--- src/rtl/uart_cmd_motor_ctrl.sv ---
// Single-character UART command decoder driving an open/close motor pair.
// Debounced end stops, reversal dead band, move timeout and a 2-deep reply queue.
module uart_cmd_motor_ctrl #(
  parameter logic [15:0] DEBOUNCE_CYCLES = 16'd50000,
  parameter logic [31:0] MOVE_TIMEOUT    = 32'd500000000,
  parameter logic [15:0] DEAD_CYCLES     = 16'd5000
) (
  input  logic       Clk,
  input  logic       Rst,
  input  logic [7:0] RxData,
  input  logic       RxDone,
  input  logic       finalcarrera1,
  input  logic       finalcarrera2,
  input  logic       TxDone,
  output logic       motor1,
  output logic       motor2,
  output logic [7:0] TxData,
  output logic       TxValid,
  output logic [2:0] State,
  output logic       Overflow
);

  localparam logic [2:0] STOPPED  = 3'd0;
  localparam logic [2:0] OPENING  = 3'd1;
  localparam logic [2:0] CLOSING  = 3'd2;
  localparam logic [2:0] DEADBAND = 3'd3;
  localparam logic [2:0] FAULT    = 3'd4;

  localparam logic [7:0] CMD_OPEN   = 8'h4F;
  localparam logic [7:0] CMD_CLOSE  = 8'h43;
  localparam logic [7:0] CMD_STOP   = 8'h53;
  localparam logic [7:0] CMD_STATUS = 8'h3F;
  localparam logic [7:0] REP_OK     = 8'h4B;
  localparam logic [7:0] REP_OPEN   = 8'h6F;
  localparam logic [7:0] REP_CLOSE  = 8'h63;
  localparam logic [7:0] REP_ERR    = 8'h45;
  localparam logic [7:0] REP_TOUT   = 8'h54;
  localparam logic [7:0] REP_FAULT  = 8'h46;
  localparam logic [7:0] REP_MOVE   = 8'h4D;
  localparam logic [7:0] REP_FAULTS = 8'h58;
  localparam logic [7:0] REP_IDLE   = 8'h49;

  logic [1:0]  limRaw, limMeta, limSync, limDeb;
  logic [15:0] debCnt [2];

  assign limRaw = {finalcarrera2, finalcarrera1};

  always_ff @(posedge Clk or posedge Rst) begin
    if (Rst) begin
      limMeta   <= '0;
      limSync   <= '0;
      limDeb    <= '0;
      debCnt[0] <= '0;
      debCnt[1] <= '0;
    end else begin
      limMeta <= limRaw;
      limSync <= limMeta;
      for (int i = 0; i < 2; i++) begin
        if (limSync[i] == limDeb[i]) begin
          debCnt[i] <= '0;
        end else if (debCnt[i] == DEBOUNCE_CYCLES - 16'd1) begin
          limDeb[i] <= limSync[i];
          debCnt[i] <= '0;
        end else begin
          debCnt[i] <= debCnt[i] + 16'd1;
        end
      end
    end
  end

  logic        openLim, closeLim;
  logic        cmdOpen, cmdClose, cmdStop, cmdStatus, cmdOther;
  logic [2:0]  state, nState;
  logic        pendClose, nPendClose;
  logic [31:0] moveCnt;
  logic [15:0] deadCnt;
  logic        moveExp, deadExp;
  logic        pushEn, evt;
  logic [7:0]  pushData, statusChar;

  assign openLim   = limDeb[0];
  assign closeLim  = limDeb[1];
  assign cmdOpen   = RxDone && (RxData == CMD_OPEN);
  assign cmdClose  = RxDone && (RxData == CMD_CLOSE);
  assign cmdStop   = RxDone && (RxData == CMD_STOP);
  assign cmdStatus = RxDone && (RxData == CMD_STATUS);
  assign cmdOther  = RxDone && !cmdOpen && !cmdClose
                     && !cmdStop && !cmdStatus;
  assign moveExp   = moveCnt == MOVE_TIMEOUT - 32'd1;
  assign deadExp   = deadCnt == DEAD_CYCLES - 16'd1;

  always_comb begin
    statusChar = REP_IDLE;
    if (openLim)                 statusChar = REP_OPEN;
    else if (closeLim)           statusChar = REP_CLOSE;
    else if (state == OPENING || state == CLOSING
             || state == DEADBAND) statusChar = REP_MOVE;
    else if (state == FAULT)     statusChar = REP_FAULTS;
  end

  // Limit, timeout and fault events are evaluated before any command.
  always_comb begin
    nState     = state;
    nPendClose = pendClose;
    pushEn     = 1'b0;
    pushData   = 8'h00;
    evt        = 1'b0;
    if (openLim && closeLim && state != FAULT) begin
      nState = FAULT; pushEn = 1'b1; pushData = REP_FAULT; evt = 1'b1;
    end else begin
      unique case (state)
        STOPPED: begin
          if (cmdOpen) begin
            pushEn = 1'b1;
            if (openLim) pushData = REP_OPEN;
            else begin pushData = REP_OK; nState = OPENING; end
          end else if (cmdClose) begin
            pushEn = 1'b1;
            if (closeLim) pushData = REP_CLOSE;
            else begin pushData = REP_OK; nState = CLOSING; end
          end else if (cmdStop) begin
            pushEn = 1'b1; pushData = REP_OK;
          end
        end
        OPENING: begin
          if (openLim) begin
            nState = STOPPED; pushEn = 1'b1; pushData = REP_OPEN; evt = 1'b1;
          end else if (moveExp) begin
            nState = FAULT; pushEn = 1'b1; pushData = REP_TOUT; evt = 1'b1;
          end else if (cmdStop) begin
            nState = STOPPED; pushEn = 1'b1; pushData = REP_OK;
          end else if (cmdOpen) begin
            pushEn = 1'b1; pushData = REP_OK;
          end else if (cmdClose) begin
            nState = DEADBAND; nPendClose = 1'b1;
            pushEn = 1'b1; pushData = REP_OK;
          end
        end
        CLOSING: begin
          if (closeLim) begin
            nState = STOPPED; pushEn = 1'b1; pushData = REP_CLOSE; evt = 1'b1;
          end else if (moveExp) begin
            nState = FAULT; pushEn = 1'b1; pushData = REP_TOUT; evt = 1'b1;
          end else if (cmdStop) begin
            nState = STOPPED; pushEn = 1'b1; pushData = REP_OK;
          end else if (cmdClose) begin
            pushEn = 1'b1; pushData = REP_OK;
          end else if (cmdOpen) begin
            nState = DEADBAND; nPendClose = 1'b0;
            pushEn = 1'b1; pushData = REP_OK;
          end
        end
        DEADBAND: begin
          if (deadExp && (pendClose ? closeLim : openLim)) begin
            nState = STOPPED; pushEn = 1'b1; evt = 1'b1;
            pushData = pendClose ? REP_CLOSE : REP_OPEN;
          end else if (cmdStop) begin
            nState = STOPPED; pushEn = 1'b1; pushData = REP_OK;
          end else begin
            if (cmdOpen || cmdClose) begin
              nPendClose = cmdClose; pushEn = 1'b1; pushData = REP_OK;
            end
            if (deadExp) nState = nPendClose ? CLOSING : OPENING;
          end
        end
        FAULT: begin
          if (cmdStop) begin
            nState = STOPPED; pushEn = 1'b1; pushData = REP_OK;
          end else if (cmdOpen || cmdClose) begin
            pushEn = 1'b1; pushData = REP_ERR;
          end
        end
        default: nState = STOPPED;
      endcase
    end
    if (!evt) begin
      if (cmdStatus) begin
        pushEn = 1'b1; pushData = statusChar;
      end else if (cmdOther) begin
        pushEn = 1'b1; pushData = REP_ERR;
      end
    end
  end

  always_ff @(posedge Clk or posedge Rst) begin
    if (Rst) begin
      state     <= STOPPED;
      pendClose <= 1'b0;
      moveCnt   <= '0;
      deadCnt   <= '0;
      motor1    <= 1'b0;
      motor2    <= 1'b0;
    end else begin
      state     <= nState;
      pendClose <= nPendClose;
      motor1    <= nState == OPENING;
      motor2    <= nState == CLOSING;
      if (nState == state && (state == OPENING || state == CLOSING))
        moveCnt <= moveCnt + 32'd1;
      else
        moveCnt <= '0;
      if (nState == DEADBAND && state == DEADBAND)
        deadCnt <= deadCnt + 16'd1;
      else
        deadCnt <= '0;
    end
  end

  assign State = state;

  logic [7:0] fifoMem [2];
  logic       rdPtr, wrPtr;
  logic [1:0] fifoCnt;
  logic       pop, full, doPush;

  assign pop    = TxDone && (fifoCnt != 2'd0);
  assign full   = fifoCnt == 2'd2;
  assign doPush = pushEn && (!full || pop);

  always_ff @(posedge Clk or posedge Rst) begin
    if (Rst) begin
      fifoMem[0] <= 8'h00;
      fifoMem[1] <= 8'h00;
      rdPtr      <= 1'b0;
      wrPtr      <= 1'b0;
      fifoCnt    <= 2'd0;
      Overflow   <= 1'b0;
    end else begin
      if (doPush) begin
        fifoMem[wrPtr] <= pushData;
        wrPtr          <= ~wrPtr;
      end
      if (pop) rdPtr <= ~rdPtr;
      fifoCnt <= fifoCnt + {1'b0, doPush} - {1'b0, pop};
      if (pushEn && !doPush) Overflow <= 1'b1;
    end
  end

  assign TxValid = fifoCnt != 2'd0;
  assign TxData  = TxValid ? fifoMem[rdPtr] : 8'h00;

endmodule

--- config.mk ---
export PLATFORM = asap7
export DESIGN_NAME = uart_cmd_motor_ctrl
export DESIGN_NICKNAME = d
export VERILOG_FILES = /design/src/rtl/uart_cmd_motor_ctrl.sv
export SDC_FILE = /design/constraint.sdc
export NUM_CORES = 1
export LEC_CHECK = 0
export ABC_AREA = 1
export BUFFER_PORTS_ARGS = -buffer_cell BUFx2_ASAP7_75t_R
export CORE_MARGIN = 1
export CORE_UTILIZATION = 50
export CORNER = BC
export DETAILED_ROUTE_END_ITERATION = 7
export PLACE_DENSITY_LB_ADDON = 0.3
export SLEW_MARGIN = 40
export SYNTH_ARGS = -nofsm -noshare
export SYNTH_HDL_FRONTEND = slang
export SYNTH_SLANG_ARGS = --single-unit
--- constraint.sdc ---
# times in ps, capacitances in fF
create_clock -name Clk -period 250 [get_ports Clk]
set_input_delay 25 -clock Clk [delete_from_list [all_inputs] [get_ports Clk]]
set_output_delay 25 -clock Clk [all_outputs]
set_load 5 [all_outputs]
==> results of run 1 <==
## state kept, by name, indices dropped and copies added, names as in the netlist
signal and flops:
motor1 1, wrPtr 1, motor2 1, Overflow 1, fifoMem 14, pendClose 1, fifoCnt 2, limDeb 2
limMeta 2, rdPtr 1, State 3, limSync 2, moveCnt 32, debCnt 32, deadCnt 16
## path summary, 6_finish.rpt
path / from / endpoint / cells past startpoint
worst max-delay path: deadCnt[9] / moveCnt[22] / 14
worst min-delay path: TxDone / Overflow / 4
worst max register to register: deadCnt[9] / moveCnt[22] / 14
worst min register to register: limMeta[1] / limSync[1] / 1
max in group asynchronous: Rst / deadCnt[5] / 5
min in group asynchronous: Rst / limMeta[0] / 4
## worst reg2reg max path, stage delays in order (launching register included)
cell	delay, ps
DFFASRHQNx1	48
INVx1	12
NAND2x1	11
NOR2x1	14
NAND3x1	22
NOR3x2	17
NOR2x2	12
OAI21x1	9
AO21x1	17
AOI21x1	16
INVx2	11
NAND2x2	10
NAND2x2	16
BUFx12f	23
NOR3x2	19
## synthesized netlist by cell type (all sizes together) (2+ instances only)
cell	number
BUF	15
NOR3	43
DFFASRHQN	111
AND2	33
AND5	10
AO21	45
XOR2	26
OAI21	21
OR3	4
OR2	4
NOR2	90
AOI21	17
OR5	4
AND4	9
OR4	14
OA211	8
OA21	12
NAND3	9
AOI22	2
NAND2	90
XNOR2	8
AND3	45
INV	139
## kinds of logic (layout without fill, tap and decap cells)
logic type             after synthesis  in the layout  synth area share
AND/OR/NAND/NOR                    355            355             0.374
buffers and inverters              154            359            0.0851
flip-flops                         111            111             0.389
AO/OA/AOI/OAI                      105            105             0.101
XOR/XNOR                            34             34            0.0505
other                                2            112          0.000810
## final cells by class
class,count,area share
Multi-Input combinational cell,494,0.428
Tap cell,108,0.0232
Timing Repair Buffer,205,0.140
Clock buffer,10,0.00731
Tie cell,112,0.0361
Clock inverter,5,0.00677
Inverter,139,0.0487
Sequential cell,111,0.310
## power by group through the flow
stage | Combinational (mW) | Sequential [mW] | Clock [mW]
floorplan | 0.301 | 0.484 | 0
global placement | 0.373 | 0.499 | 0
detailed placement | 0.376 | 0.500 | 0
CTS | 0.385 | 0.486 | 0.348
global route | 0.406 | 0.490 | 0.366
finish | 0.387 | 0.486 | 0.341
## per-layer routing
layer | vias to the layer above | share of wire | global-route usage
M1 | 2911 | - | -
M2 | 4040 | 0.41 | 0.199
M3 | 246 | 0.51 | 0.167
M4 | 25 | 0.066 | 0.0165
M5 | 0 | 0.014 | 0.0174
M6 | 0 | 0 | 0
M7 | - | 0 | 0
## what timing repair did
action	4_1_cts	5_1_grt
endpoints found under the setup margin	61	70
setup buffers	12	9
pin swaps	25	28
cloned	1	0
hold endpoints to repair	20	0
gates resized for setup	17	16
hold buffers	8	0
==> impl_metrics.yaml, run 1 <==
routing:
  dr_wl_m4_um: 119
  wl_m2_um: 744
  num_vias: 7222
  vias_per_cell: 6.10
  first_pass_iters: 3
  ant_nets: 0
  wl_per_cell_um: 1.52
  wl_m3_um: 915
  wirelength_um: 1810
  drcViolationCount: 0
  detailedRoute.firstIterationViolations: 157
grt:
  grt_overflow: 0
  grt_start_max_net_pins: 53
  grt_pass1_wl_um: 3090
  grt_pass1_vias: 6805
  grt_usage: 0.0821
cts:
  h-tree-depth: 3
  cts-root-buf: "BUFx4"
  cts_tree: "built"
  clkTransAtPathRegs_ps: 24
  clk_path_buf_depth: 2
  clk_latency_ps: 52
  cts_inserted_buffers: 9
  numClockSinks: 111
floorplanning:
  start_util: 0.506
  io_pins: 29
  coreArea_um2: 213
  die_height_um: 16.7
  row_count: 54
  dieArea_um2: 279
  die_x_um: 16.7
timing:
  max_freq_ghz: 3.74
  slew_headroom: 0.692
  slew_violations: 0
  layout_min_cycle_time_ps: 267
  post-route-period-util: 1.07
  fin_hold_ws_ps: 4.12
  worstMarginPinSlew_ps: 98.7
  hold_viol: 0
  grt_setup_unrepaired: "true"
  skew_ps: 5.00
  setup_viol: 48
  fin_tns_setup_ps: -537
  setup_slack_ps: -17.1
placement:
  gp_congestion: 0.575
  place_hpwl_um: 1430
  io_buffers: 27
  place_ws_ps: -13.8
  placedCellCount: 1142
  placed_area_um2: 130
finish:
  nFillCells: 1115
  final_nets: 1086
  area_growth_pct: 25.5
  layout_commonest_cell: "BUFx3"
  finalInstanceArea_um2: 136
  diodes: 0
  seqCellArea_um2: 42.1
  final_cell_mix: "147 x BUFx3, 116 x INVx1, 111 x DFFASRHQNx1, 111 x TIEHIx1, 81 x NAND2x1"
  layout-drive-gt1-share: 0.373
  stdcell_count: 1184
  multi_input_area_um2: 58.0
  post-route-util: 0.636
pwr:
  leakagePower_nw: 80.6
  powerDensity_nw_per_um2: 8950
  clock_power_share: 0.281
  p_sw_mw: 0.480
  p_sw_frac: 0.395
  comb_power_share: 0.319
  p_seq_frac: 0.400
  p_int_mw: 0.734
  finalPower_mw: 1.21
  ir_worst_vdd_v: 0.00667
synth:
  synth_cell_type_count: 43
  yosys_warnings: 1
  avgSynthCellArea_um2: 0.142
  synth_flop_cell: "DFFASRHQNx1"
  synthesis.area_um2: 108
  synthTopCellsByArea: "DFFASRHQNx1 39%, NOR3x2 8.4%, NAND2x1 6.9%, NOR2x1 6.9%, INVx1 4.9%"
  ys_seq_area_frac: 0.389
  synth_top_cell_area_share: 0.389
  synthCells: 761
  async_reset_ff_frac: 1.00
  synth_top_area_cell: "DFFASRHQNx1"
  synth-seq-cells: 111
worst_setup_path:
  critPathLaunchType: "flop"
  cp.required_ps: 288
  worst-endpoint-arrival_ps: 306
  cp_top_family: "simple AND/OR/NAND/NOR gates"
  cp_max_fo: 9
  crit_path_end_kind: "flop"
  rrSetupSlack_ps: -17
  crit_path_top_delay_cell: "DFFASRHQNx1"
  crit_buf_inv: 3
  worst-setup-path-type: "reg -> reg"
  path_cells: "INVx1, NAND2x1, NOR2x1, NAND3x1, NOR3x2, NOR2x2, OAI21x1, AO21x1, AOI21x1, INVx2, NAND2x2, NAND2x2, BUFx12f, NOR3x2"
  slowest_delay_ps: 48
flow_run:
  maxCapViolations: 0
run_status:
  violations: "setup timing"
  outcome: "finished, violations left"
hold_path:
  hp-class: "in -> reg"
Power figures use the tool's default switching activity.
==> run 2: changes to the inputs <==
- CORE_UTILIZATION: 50 -> 40
==> impl_metrics.yaml, run 2 (synthesized netlist as in run 1, its figures left out) <==
cts:
  h-tree-depth: 3
  clk_latency_ps: 53
  numClockSinks: 111
  cts-root-buf: "BUFx4"
  clk_path_buf_depth: 2
  cts_tree: "built"
  clkTransAtPathRegs_ps: 27
  cts_inserted_buffers: 9
run_status:
  violations: "setup timing"
  outcome: "finished, violations left"
routing:
  drcViolationCount: 0
  wl_per_cell_um: 1.56
  detailedRoute.firstIterationViolations: 119
  num_vias: 7285
  wirelength_um: 1890
  vias_per_cell: 6.02
  first_pass_iters: 3
  ant_nets: 0
floorplanning:
  coreArea_um2: 265
  start_util: 0.408
  die_height_um: 18.4
  dieArea_um2: 340
  io_pins: 29
  die_x_um: 18.4
  row_count: 60
placement:
  io_buffers: 27
  gp_congestion: 0.560
  placed_area_um2: 131
  place_hpwl_um: 1460
timing:
  grt_setup_unrepaired: "true"
  slew_violations: 0
  worstMarginPinSlew_ps: 96.4
  skew_ps: 5.48
  layout_min_cycle_time_ps: 279
  fin_hold_ws_ps: 3.53
  setup_viol: 63
  setup_slack_ps: -29.4
  slew_headroom: 0.699
  post-route-period-util: 1.12
  max_freq_ghz: 3.58
  hold_viol: 0
pwr:
  powerDensity_nw_per_um2: 9170
  leakagePower_nw: 83.4
  ir_worst_vdd_v: 0.00948
  finalPower_mw: 1.27
finish:
  layout_commonest_cell: "BUFx3"
  multi_input_area_um2: 58.0
  seqCellArea_um2: 42.1
  final_cell_mix: "161 x BUFx3, 118 x INVx1, 111 x DFFASRHQNx1, 111 x TIEHIx1, 83 x NAND2x1"
  final_nets: 1099
  finalInstanceArea_um2: 138
  largest_registers: "debCnt x32, moveCnt x32, deadCnt x16"
  nFillCells: 1374
  area_growth_pct: 27.8
  layout-drive-gt1-share: 0.377
  diodes: 0
worst_setup_path:
  critPathLaunchType: "flop"
  cp.required_ps: 291
  worst-setup-path-type: "reg -> reg"
  worst-endpoint-arrival_ps: 320
  crit_path_end_kind: "flop"
  cp_max_fo: 3
grt:
  grt_start_max_net_pins: 41
  grt_pass1_vias: 6873
  grt_pass1_wl_um: 3170
  grt_overflow: 0
  grt_usage: 0.0696
flow_run:
  maxCapViolations: 0
hold_path:
  hp-class: "in -> reg"
-- run 2: cell count changes in the layout (fill, tap and decap cells not counted), moves of 3 or more --
| cell | before | now |
|---|---|---|
| BUFx3 | 147 | 161 |
| BUFx6f | 20 | 16 |
| AND3x2 | 5 | 2 |
| INVx2 | 16 | 13 |
| INVx4 | 2 | 5 |
| NOR2x1 | 77 | 74 |
| NOR2x2 | 13 | 16 |
-- run 2: timing repair --
item / CTS / global route
hold buffers: 9 / 0
pin swaps: 17 / 32
setup buffers: 12 / 18
setup endpoints to repair: 62 / 68
gates resized for setup: 11 / 21
gates cloned: 2 / 1
endpoints found under the hold margin: 25 / 0
-- run 2: where the power goes --
part	internal, mW	leakage [nW]	switching (mW)
sequential	0.448	11.5	0.0385
clock	0.113	1.29	0.255
combinational	0.192	70.6	0.220
-- run 2: worst paths after layout --
kind	start	to	slack, ps	cells past startpoint
worst max-delay path	deadCnt[9]	fifoCnt[1]	-29	14
worst max register to register	deadCnt[9]	fifoCnt[1]	-29	14
worst min register to register	limMeta[1]	limSync[1]	32	1
worst min-delay path	finalcarrera1	limMeta[0]	4	4
max in group asynchronous	Rst	fifoMem[13]	171	5
min in group asynchronous	Rst	limMeta[0]	6	4
-- run 2: layout make-up --
cell class | instances | area share
clock buffers | 9 | 0.00665
flip-flops and latches | 111 | 0.305
clock inverters | 7 | 0.0100
tie cells | 112 | 0.0355
inverters | 139 | 0.0477
well taps | 120 | 0.0253
multi-input cells | 494 | 0.420
repair buffers | 218 | 0.150
-- run 2: per-layer routing --
metal | wire, um | global-route usage | share of wire | vias up
M1 | - | - | - | 2939
M2 | 824 | 0.176 | 0.44 | 4106
M3 | 935 | 0.139 | 0.50 | 224
M4 | 106 | 0.0123 | 0.056 | 16
M5 | 21 | 0.0140 | 0.011 | 0
M6 | 0 | 0 | 0 | 0
M7 | 0 | 0 | 0 | -
-- run 2: metrics by stage --
step | setup slack [ps] | setup TNS [ps] | utilization | cells
2_1_floorplan | -29.8 | -1271 | - | 871
3_3_place_gp | -19.5 | -713 | 0.493 | 1157
3_5_place_dp | -20.1 | -717 | 0.493 | 1157
4_1_cts | -21.3 | -791 | 0.512 | 1195
5_1_grt | -39.7 | -1726 | 0.521 | 1210
6_report | -29.4 | -1095 | 0.521 | 1210
-- run 2: worst max-delay path, stage by stage (launching register included) --
cell and delay (ps):
DFFASRHQNx1 48, INVx1 12, NAND2x1 11, NOR2x1 14
NAND3x1 22, NOR3x2 18, BUFx3 16, AOI21x1 12
NAND2x1 10, OAI21x1 15, BUFx3 17, NOR2x1 8
NAND2x1 13, XOR2x2 28, XOR2x2 23
==> run 3: changes to the inputs <==
- CORE_UTILIZATION: 40 -> 35
- PLACE_DENSITY: unset -> 0.55
- PLACE_DENSITY_LB_ADDON: 0.3 -> unset
- SLEW_MARGIN: 40 -> unset
==> impl_metrics.yaml, run 3 (synthesized netlist as in run 1, its figures left out) <==
run_status:
  outcome: "finished, violations left"
  violations: "setup timing"
timing:
  slew_violations: 0
  layout_min_cycle_time_ps: 271
  skew_ps: 4.53
  max_freq_ghz: 3.68
  slew_headroom: 0.603
  worstMarginPinSlew_ps: 127
  grt_setup_unrepaired: "true"
  hold_viol: 0
  setup_viol: 62
  setup_slack_ps: -21.5
  fin_tns_setup_ps: -745
  post-route-period-util: 1.09
finish:
  nFillCells: 1554
  seqCellArea_um2: 42.1
  final_nets: 1096
  diodes: 0
  multi_input_area_um2: 58.6
  largest_registers: "debCnt x32, moveCnt x32, deadCnt x16"
  layout-drive-gt1-share: 0.379
  stdcell_count: 1215
  final_cell_mix: "157 x BUFx3, 118 x INVx1, 111 x DFFASRHQNx1, 111 x TIEHIx1"
  area_growth_pct: 28.2
  layout_commonest_cell: "BUFx3"
routing:
  vias_per_cell: 5.89
  wl_m2_um: 870
  first_pass_iters: 2
  wirelength_um: 1970
  wl_m3_um: 960
  dr_wl_m4_um: 115
  ant_nets: 0
  num_vias: 7152
  highest_layer: "M5"
  drcViolationCount: 0
  detailedRoute.firstIterationViolations: 97
  wl_per_cell_um: 1.62
worst_setup_path:
  slowest_delay_ps: 53
  path_cells: "NOR2x2, NAND2x2, OR4x2, NOR2x2, INVx4, AND2x4, AOI21x1, OAI21x1, NAND2x2, XOR2x2, BUFx6f, NOR3x2"
  r2r_cells: 12
  worst-endpoint-arrival_ps: 309
  crit_path_top_delay_cell: "DFFASRHQNx1"
  worst-setup-path-type: "reg -> reg"
  critPathLaunchType: "flop"
  crit_path_end_kind: "flop"
  cp_top_family: "simple AND/OR/NAND/NOR gates"
  cp.required_ps: 288
  cp_max_fo: 9
  cp.depth: 12
  crit_buf_inv: 2
hold_path:
  min_path_cells: 4
  hp-class: "in -> reg"
pwr:
  powerDensity_nw_per_um2: 9250
  finalPower_mw: 1.28
  leakagePower_nw: 82.8
  ir_worst_vdd_v: 0.00409
floorplanning:
  io_pins: 29
  die_height_um: 19.6
  start_util: 0.357
  row_count: 64
  dieArea_um2: 383
  coreArea_um2: 302
  die_x_um: 19.6
cts:
  cts_tree: "built"
  clkTransAtPathRegs_ps: 26
  cts_inserted_buffers: 9
  h-tree-depth: 3
  clk_latency_ps: 52
  clk_path_buf_depth: 2
  numClockSinks: 111
  cts-root-buf: "BUFx4"
flow_run:
  maxCapViolations: 0
grt:
  grt_overflow: 0
  grt_start_max_net_pins: 36
  grt_usage: 0.0644
  grt_pass1_vias: 6759
  grt_pass1_wl_um: 3210
placement:
  placedCellCount: 1164
  gp_congestion: 0.563
  io_buffers: 27
  place_hpwl_um: 1540
[run 3: report_power, final]
part / total, mW / internal (mW) / leakage, nW / switching, mW
sequential: 0.486 / 0.448 / 11.5 / 0.0378
clock: 0.407 / 0.160 / 1.58 / 0.247
combinational: 0.388 / 0.179 / 69.8 / 0.209
[run 3: path summary, 6_finish.rpt]
check                      slack [ps]     endpoint           from
max reg2reg                       -21  moveCnt[25]     moveCnt[1]
min reg2reg                        33   limSync[0]     limMeta[0]
min in group asynchronous           6    debCnt[2]            Rst
min                                 5   limMeta[0]  finalcarrera1
max in group asynchronous         171   fifoCnt[0]            Rst
max                               -21  moveCnt[25]     moveCnt[1]
[run 3: timing repair]
action                                 4_1_cts  5_1_grt
endpoints found under the hold margin       25        0
cloned                                       0        1
setup endpoints to repair                   63       69
hold buffers                                 8        0
resized for setup                            9       19
pin swaps                                    8       29
setup buffers                               10       16
[run 3: final cells by class]
class | count | share of cell area
multi-input combinational | 494 | 0.423
sequential | 111 | 0.304
timing repair buffer | 215 | 0.145
inverter | 139 | 0.0475
tie | 112 | 0.0354
tap | 128 | 0.0270
clock buffer | 11 | 0.0100
clock inverter | 5 | 0.00842
[run 3: through the flow]
| stage | hold slack (ps) | cell area [um^2] | worst slack, ps | utilization |
|---|---|---|---|---|
| floorplan | 15.0 | 113 | -29.8 | - |
| global placement | 26.1 | 131 | -14.2 | 0.432 |
| detailed placement | 26.3 | 131 | -16.5 | 0.432 |
| CTS | 1.60 | 136 | -19.0 | 0.448 |
| global route | 1.80 | 138 | -32.7 | 0.458 |
| finish | 5.04 | 138 | -21.5 | 0.458 |
[run 3: worst reg2reg max path: cells and delay by family (launching register included)]
| kind | cells | stage delay, ps |
|---|---|---|
| buffers and inverters | 2 | 35 |
| and+or+nand+nor | 7 | 117 |
| AOI/OAI and AO/OA | 2 | 21 |
| DFF | 1 | 53 |
| xor gates and xnor gates | 1 | 31 |
[run 3: layer usage]
layer / vias to the layer above / global-route usage
M7: - / 0
M6: 0 / 0
M5: 0 / 0.0124
M4: 21 / 0.0164
M3: 192 / 0.126
M2: 4006 / 0.160
M1: 2933 / -
